--- config.mk ---
export PLATFORM = asap7
export DESIGN_NAME = glitch_free_clkdiv_mux
export DESIGN_NICKNAME = d
export VERILOG_FILES = /design/src/rtl/glitch_free_clkdiv_mux.sv
export SDC_FILE = /design/constraint.sdc
export NUM_CORES = 1
export LEC_CHECK = 0
export BUFFER_PORTS_ARGS = -buffer_cell BUFx4_ASAP7_75t_R
export CAP_MARGIN = 30
export CORE_UTILIZATION = 35
export CORNER = TC
export CTS_CLUSTER_SIZE = 30
export DETAILED_ROUTE_END_ITERATION = 8
export MAX_ROUTING_LAYER = M5
export PLACE_DENSITY_LB_ADDON = 0.12
export SETUP_SLACK_MARGIN = 50.0
export SYNTH_ARGS = -nofsm -noshare
export SYNTH_HDL_FRONTEND = slang
export SYNTH_SLANG_ARGS = --single-unit
--- constraint.sdc ---
# times in ps, capacitances in fF
create_clock -name clk -period 890 [get_ports clk]
set_clock_uncertainty 5 [all_clocks]
set_input_delay 44.5 -clock clk [delete_from_list [all_inputs] [get_ports clk]]
set_output_delay 44.5 -clock clk [all_outputs]
set_load 1 [all_outputs]
--- src/rtl/glitch_free_clkdiv_mux.sv ---
// Purpose: NUM_CH programmable clock dividers on clk; one is steered glitch-free onto registered clk_out.
// Latency: a switch drains within div_old+1 cycles and parks within 2*(div_new+1) cycles. Backpressure: sel_ready is low outside RUN and requests are not queued.
// Option GLITCH_FREE_CLKDIV_MUX_SYNC_RESTART_EN: one-cycle park that restarts the new channel at the start of its low phase.
module glitch_free_clkdiv_mux #(
    parameter int NUM_CH    = 4,
    parameter int DIV_W     = 8,
    parameter int SEL_W     = 2,
    parameter int RESET_SEL = 0
) (
    input  logic                    clk,
    input  logic                    rst_n,
    input  logic [NUM_CH*DIV_W-1:0] div_cfg,
    input  logic [SEL_W-1:0]        sel,
    input  logic                    sel_valid,
    output logic                    sel_ready,
    output logic                    clk_out,
    output logic                    clk_rise,
    output logic [SEL_W-1:0]        cur_sel,
    output logic                    switch_done,
    output logic                    sel_err
);

    typedef enum logic [1:0] {
        S_RUN   = 2'd0,
        S_DRAIN = 2'd1,
        S_PARK  = 2'd2
    } state_t;

    localparam logic [SEL_W:0] LP_NUM_CH = (SEL_W + 1)'(NUM_CH);

    state_t            r_state;
    state_t            w_state_nxt;
    logic [SEL_W-1:0]  r_cur;
    logic [SEL_W-1:0]  w_cur_nxt;
    logic [SEL_W-1:0]  r_new;
    logic [SEL_W-1:0]  w_new_nxt;
    logic              r_clk_out;
    logic              w_clk_out_nxt;
    logic              r_clk_rise;
    logic              r_done;
    logic              w_done_nxt;
    logic              r_err;
    logic              w_err_nxt;
    logic [NUM_CH-1:0] w_ph;
    logic [NUM_CH-1:0] w_ph_nxt;
    logic [NUM_CH-1:0] w_fall;
    logic              w_ph_cur;
    logic              w_ph_nxt_cur;
    logic              w_fall_cur;
    logic              w_fall_new;
    logic              w_restart;

`ifdef GLITCH_FREE_CLKDIV_MUX_SYNC_RESTART_EN
    assign w_restart = (r_state == S_PARK);
`else
    assign w_restart = 1'b0;
`endif

    for (genvar g = 0; g < NUM_CH; g++) begin : g_ch
        logic [DIV_W-1:0] r_cnt;
        logic             r_ph;
        logic             w_hit;
        logic             w_force;

        // >= rather than == so a lowered divide ends the half-period at once instead of wrapping
        assign w_hit       = (r_cnt >= div_cfg[g*DIV_W +: DIV_W]);
        assign w_force     = w_restart && (r_new == SEL_W'(g));
        assign w_ph[g]     = r_ph;
        assign w_ph_nxt[g] = w_force ? 1'b0 : (r_ph ^ w_hit);
        assign w_fall[g]   = w_hit & r_ph;

        always_ff @(posedge clk or negedge rst_n) begin
            if (!rst_n) begin
                r_cnt <= '0;
                r_ph  <= 1'b0;
            end else if (w_force) begin
                r_cnt <= '0;
                r_ph  <= 1'b0;
            end else if (w_hit) begin
                r_cnt <= '0;
                r_ph  <= ~r_ph;
            end else begin
                r_cnt <= r_cnt + DIV_W'(1);
            end
        end
    end

    always_comb begin
        w_ph_cur     = 1'b0;
        w_ph_nxt_cur = 1'b0;
        w_fall_cur   = 1'b0;
        w_fall_new   = 1'b0;
        for (int i = 0; i < NUM_CH; i++) begin
            if (r_cur == SEL_W'(i)) begin
                w_ph_cur     = w_ph[i];
                w_ph_nxt_cur = w_ph_nxt[i];
                w_fall_cur   = w_fall[i];
            end
            if (r_new == SEL_W'(i)) begin
                w_fall_new = w_fall[i];
            end
        end
    end

    // clk_out is registered from the next-state phase so it stays cycle-aligned with ph[cur]
    always_comb begin
        w_state_nxt   = r_state;
        w_cur_nxt     = r_cur;
        w_new_nxt     = r_new;
        w_done_nxt    = 1'b0;
        w_err_nxt     = 1'b0;
        w_clk_out_nxt = w_ph_nxt_cur;
        case (r_state)
            S_RUN: begin
                if (sel_valid) begin
                    if ({1'b0, sel} >= LP_NUM_CH) begin
                        w_err_nxt = 1'b1;
                    end else if (sel != r_cur) begin
                        w_new_nxt = sel;
                        // a high phase ending this very cycle needs no drain
                        if (w_ph_cur && !w_fall_cur) begin
                            w_state_nxt = S_DRAIN;
                        end else begin
                            w_state_nxt   = S_PARK;
                            w_clk_out_nxt = 1'b0;
                        end
                    end
                end
            end
            S_DRAIN: begin
                if (w_fall_cur) begin
                    w_state_nxt = S_PARK;
                end
            end
            S_PARK: begin
                w_clk_out_nxt = 1'b0;
                if (w_restart || w_fall_new) begin
                    w_state_nxt = S_RUN;
                    w_cur_nxt   = r_new;
                    w_done_nxt  = 1'b1;
                end
            end
            default: begin
                w_state_nxt = S_RUN;
            end
        endcase
    end

    always_ff @(posedge clk or negedge rst_n) begin
        if (!rst_n) begin
            r_state    <= S_RUN;
            r_cur      <= SEL_W'(RESET_SEL);
            r_new      <= SEL_W'(RESET_SEL);
            r_clk_out  <= 1'b0;
            r_clk_rise <= 1'b0;
            r_done     <= 1'b0;
            r_err      <= 1'b0;
        end else begin
            r_state    <= w_state_nxt;
            r_cur      <= w_cur_nxt;
            r_new      <= w_new_nxt;
            r_clk_out  <= w_clk_out_nxt;
            r_clk_rise <= w_clk_out_nxt & ~r_clk_out;
            r_done     <= w_done_nxt;
            r_err      <= w_err_nxt;
        end
    end

    assign sel_ready   = (r_state == S_RUN);
    assign clk_out     = r_clk_out;
    assign clk_rise    = r_clk_rise;
    assign cur_sel     = r_cur;
    assign switch_done = r_done;
    assign sel_err     = r_err;

endmodule

# After elaboration in Yosys (flattened, before gate mapping)
# Cells that the tools add are included.
dict set report word_totals {
  ff_bits 45
  inputBits 37
  out_inout_bits 7
  wordCells 89
}
dict set report classes {
  addsub 4
  n_lt_le_gt_ge 4
  eq_ne 13
  n_mux 32
  n_bitwise 14
  n_reduce_logical 8
}
# cell count
set ops {}
lappend ops {{adder 8 x 1 -> 8 bit (second input constant)} 4}
lappend ops {{>= comparator 8 bit} 4}
lappend ops {{two-way mux 8 bit} 4}
lappend ops {{two-way mux 1 bit} 21}
lappend ops {{== test 2 bit (second input constant)} 5}
lappend ops {{two-way mux 2 bit} 5}
lappend ops {{== test 2 x 1 -> 1 bit (second input constant)} 3}
lappend ops {{zero test 2 bit} 3}
lappend ops {{inequality test 2 bit (second input constant)} 3}
lappend ops {{case mux 2 bit (3 select lines)} 1}
lappend ops {{AND 1 bit} 5}
lappend ops {{NOT 1 bit} 5}
lappend ops {{AND reduction 4 bit} 1}
lappend ops {{bitwise XOR 1 bit} 4}
lappend ops {{AND reduction 3 bit} 1}
lappend ops {{inequality test 2 x 1 -> 1 bit (second input constant)} 1}
lappend ops {{inequality test 2 bit} 1}
lappend ops {{case mux 1 bit (2 select lines)} 1}
lappend ops {{AND reduction 2 bit} 1}
lappend ops {{logical AND 1 bit} 1}
lappend ops {{zero test 1 bit} 1}

# Depth between registers and ports, before layout
dict set report depth {
  depth_word 13
  depth_mapped 8
  depth_no_buf 7
}

# Least setup slack after synthesis
# No wires, ideal clock.
dict set report synth_timing {
  path_type {register to register}
  start {register g_ch[1].r_cnt[1]}
  end {register r_clk_out, in the netlist clk_out}
  setup_time_ps 8.4
  t_arrival_ps 319.0
  required_time_ps 876.6
  setup_slack_ps 557.7
  path_stages_with_launch 9
  path_buffers 1
  period_less_slack_ps 332.3
  cell_sequence {DFFASRHQNx1 -> OA211x2 -> AO221x1 -> OA22x2 -> OA21x2 -> BUFx6f -> XOR2x2 -> OA211x2 -> OA33x2}
}
dict set report synth_between {
  elab_chain_len 11
  elab_cells_between_ends 15
  cone_classes {1 x order compare; 10 x mux; 2 x bitwise; 2 x reduce/logical}
}
# item line_no
set synth_lines {}
lappend synth_lines {{start, declared} 60} ;# logic [DIV_W-1:0] r_cnt;
lappend synth_lines {{start signal, assigned} 83} ;# r_cnt <= r_cnt + DIV_W'(1);
lappend synth_lines {{>= comparator 8 bit (*)} 66} ;# assign w_hit = (r_cnt >= div_cfg[g*DIV_W +: DIV_W]);
lappend synth_lines {{AND 1 bit} 70} ;# assign w_fall[g] = w_hit & r_ph;
lappend synth_lines {{two-way mux 1 bit (3 in a row)} 94} ;# if (r_cur == SEL_W'(i)) begin
lappend synth_lines {{zero test 1 bit} 121} ;# if (w_ph_cur && !w_fall_cur) begin
lappend synth_lines {{logical AND 1 bit} 121}
lappend synth_lines {{two-way mux 1 bit} 121}
lappend synth_lines {{two-way mux 1 bit} 118} ;# end else if (sel != r_cur) begin
lappend synth_lines {{two-way mux 1 bit} 115} ;# if (sel_valid) begin
lappend synth_lines {{case mux 1 bit (2 select lines) (*)} 113} ;# case (r_state)
lappend synth_lines {{via w_clk_out_nxt} 38} ;# logic w_clk_out_nxt;
lappend synth_lines {{end signal, assigned} 162} ;# r_clk_out <= w_clk_out_nxt;
lappend synth_lines {{end, declared} 37} ;# logic r_clk_out;
# Mark *: on every way through the listed nets, which the timed path passes. The rest lies on a longest branch.
# A chain may end at the register's enable or synchronous reset.

# Worst setup path after layout
dict set report layout_timing {
  start {register g_ch[2].r_cnt[2]}
  end {register r_cur[1], in the netlist cur_sel[1]}
}
dict set report layout_between {
  elab_chain_len 5
}
# item line_no
set layout_lines {}
lappend layout_lines {{start, declared} 60}
lappend layout_lines {{start signal, assigned} 83}
lappend layout_lines {{>= comparator 8 bit} 66}
lappend layout_lines {{AND 1 bit} 70}
lappend layout_lines {{two-way mux 1 bit (2 in a row)} 99} ;# if (r_new == SEL_W'(i)) begin
lappend layout_lines {{AND reduction 2 bit (no source line)} -}
lappend layout_lines {{end signal, assigned} 152} ;# r_cur <= SEL_W'(RESET_SEL);
lappend layout_lines {{end signal, assigned} 160} ;# r_cur <= w_cur_nxt;
lappend layout_lines {{end, declared} 33} ;# logic [SEL_W-1:0] r_cur;
# Every way passes these cells.

==> results.toml <==
[outcome]
status = "finished clean"

[logic_synthesis]
synth_seq_area_share = 0.404
yosysWarnings = 1
netlist_area_um2 = 42.2
synth.distinct_cells = 37
yosys_register_bits = 45
postSynthAreaPerCell_um2 = 0.150
synth_cells = 282

[sta]
period_share = 0.402
fmax_ghz = 2.80
hold_viol_final = 0
finalSetupViolCount = 0
min_period_ps = 358
drv_slew = 0
max_slew_margin = 0.605
tightest_slew_ps = 126
fin_tns_setup_ps = 0
rsz0062_at_grt = "no"
whs_ps = 10.6

[routing]
m3_length_um = 364
drc_errors = 0
vias = 2887
ant_nets = 0
drt_iter0_drc = 57
route.m4.wl_um = 39
viasPerCell = 6.39
dr.pass1.iters = 4
top_layer = "M5"
routed_wl_um = 747
wl_per_cell_um = 1.65
wl_m2_um = 317

[global_routing]
grt-ovfl-total = 0
grt_usage = 0.0734
grt_max_degree = 46
grt_pass1_wl_um = 1240
grt_pass1_vias = 2732

[final_layout]
drive_gt1_frac = 0.409
finalNetCount = 408
area_growth_syn_to_layout_pct = 21.1
antenna_cells = 0
post-route-util = 0.434

[setup_path]
end_kind = "flip-flop"
r2r_cells = 7
r2r_end = "cur_sel[1]"
cp_max_fo = 12
reg2reg_slack_ps = 532
crit_path_start_kind = "flip-flop"
arrival_ps = 393
cp.required_ps = 926
crit_type = "reg2reg"
r2r-start = "g_ch[2].r_cnt[2]"

[clock_network]
post_cts_resized = 0
cts_hold_buf = 0
path_clk_slew_ps = 24
cts_made_buffers = 5
clock_latency_ps = 57
root_buffer = "BUFx4"
clock_sinks = 45
htree_levels = 2
cts_setup_buffers = 0
tritoncts = "built"
cts_buffer_depth = 2

[floorplan]
rows = 40
ioPinCount = 44
die_y_um = 13.0
core-area_um2 = 118
dieWidth_um = 13.0
initial_core_util = 0.358
die-area_um2 = 168

[power]
power_leakage_nw = 34.9
ir_worst_vdd_uv = 2080
sequentialPowerShare = 0.403
power.total_mw = 0.327
switching_share = 0.374
powerDensity_mw_per_mm2 = 6410
clock_power_share = 0.098
combPwrFrac = 0.499
power.switching_mw = 0.123
p_int_mw = 0.205

[hold_path]
hold_class = "in2async"

[placed_design]
hpwl_um = 585
gp_congestion = 0.565
port_buffers = 42

[flow_run]
maxCapViolCount = 0
-- worst max-delay path: stages (launching register included) --
cell         delay [ps]
DFFASRHQNx1          78
AO222x2              49
OA211x2              38
OA222x2              32
OA22x2               44
OA221x2              51
AOI21x1              19
OA21x2               25
-- worst max path at each step --
stage                     start    endpoint  slack (ps)  cells past startpoint
3_5_place_dp   g_ch[2].r_cnt[1]  cur_sel[0]         535                      7
6_report       g_ch[2].r_cnt[2]  cur_sel[1]         532                      7
2_1_floorplan  g_ch[1].r_cnt[1]     clk_out         558                      8
3_3_place_gp   g_ch[2].r_cnt[2]  cur_sel[0]         537                      7
4_1_cts        g_ch[2].r_cnt[2]  cur_sel[1]         531                      7
5_1_grt        g_ch[2].r_cnt[2]  cur_sel[1]         524                      7
-- synth_stat cells, drive strengths merged --
| library cell | n | area (um2) |
|---|---|---|
| DFFASRHQN | 45 | 17.1 |
| AND3 | 25 | 2.19 |
| OR3 | 25 | 2.19 |
| AND2 | 22 | 1.92 |
| NAND2 | 20 | 1.75 |
| INV | 19 | 0.831 |
| XNOR2 | 16 | 2.60 |
| OR2 | 13 | 1.14 |
| OA21 | 12 | 1.22 |
| OAI21 | 10 | 1.17 |
| OA22 | 9 | 1.31 |
| AO21 | 8 | 0.700 |
| OA211 | 8 | 0.933 |
| XOR2 | 8 | 1.28 |
| OR4 | 6 | 0.612 |
| BUF | 5 | 0.452 |
| AO211 | 4 | 0.933 |
| AO221 | 4 | 0.583 |
| OA31 | 3 | 0.656 |
| AOI211 | 2 | 0.350 |
| MAJ | 2 | 0.262 |
| NOR2 | 2 | 0.175 |
| OA222 | 2 | 0.350 |
| OA33 | 2 | 0.292 |
| AND4 | 1 | 0.102 |
| AND5 | 1 | 0.117 |
| AO222 | 1 | 0.175 |
| AO22 | 1 | 0.131 |
| AOI21 | 1 | 0.117 |
| NAND3 | 1 | 0.160 |
| OA221 | 1 | 0.233 |
| OR5 | 1 | 0.117 |
| TIEHI | 1 | 0.0437 |
| TIELO | 1 | 0.0437 |
-- layout by cell type, fill, tap and decap left out, types with 4 or more instances in the layout --
master,count
TIEHIx1,45
OA22x2,9
XNOR2x2,14
AO21x1,8
BUFx4,47
OAI21x1,10
AND3x1,25
AO211x2,4
OA21x2,12
DFFASRHQNx1,45
OR4x1,6
OR2x2,13
AO221x1,4
XOR2x2,8
NAND2x1,20
OA211x2,8
AND2x2,22
OR3x1,25
INVx1,19
-- layout make-up --
type / count / area (um2)
clock buffer: 7 / 0.656
clock inverter: 1 / 0.0875
fill: 634 / 66.7
inverter: 19 / 0.831
multi-input combinational: 211 / 23.8
sequential: 45 / 17.1
tap: 80 / 2.33
tie: 46 / 2.01
timing repair buffer: 43 / 4.36
-- registers in the layout, summed over array words and instances (netlist names) --
name	count
switch_done	1
g_ch.r_cnt	32
clk_rise	1
g_ch.r_ph	4
clk_out	1
r_new	2
r_state	2
cur_sel	2
-- power groups by stage --
stage	clock (mW)	sequential [mW]	combinational [mW]
2_1_floorplan	0	0.126	0.147
3_3_place_gp	0	0.134	0.163
3_5_place_dp	0	0.134	0.164
5_1_grt	0.0350	0.136	0.172
6_report	0.0321	0.132	0.163
4_1_cts	0.0333	0.132	0.164
-- metal layers --
metal  vias up  GRT usage
M7           -          -
M2        1620      0.131
M1        1140          -
M6           0          -
M4          30     0.0156
M5           0     0.0158
M3          97      0.113
-- cells by family (layout without fill, tap and decap cells) --
group | after synthesis | in the layout | share of synthesized area
AND/OR/NAND/NOR | 117 | 117 | 0.248
AO/OA/AOI/OAI | 68 | 68 | 0.217
flip-flops | 45 | 45 | 0.404
XOR/XNOR | 24 | 24 | 0.0919
buffers and inverters | 24 | 70 | 0.0304
adder cells (fa/ha/maj) | 2 | 2 | 0.00622
other | 2 | 46 | 0.00207
-- through the flow --
step	cells	cell area, um2	setup slack (ps)
2_1_floorplan	326	44.1	558
3_3_place_gp	443	50.3	537
3_5_place_dp	443	50.3	535
4_1_cts	451	51.0	531
5_1_grt	452	51.1	524
6_report	452	51.1	532
No activity file was read; power rests on OpenSTA's default activity.
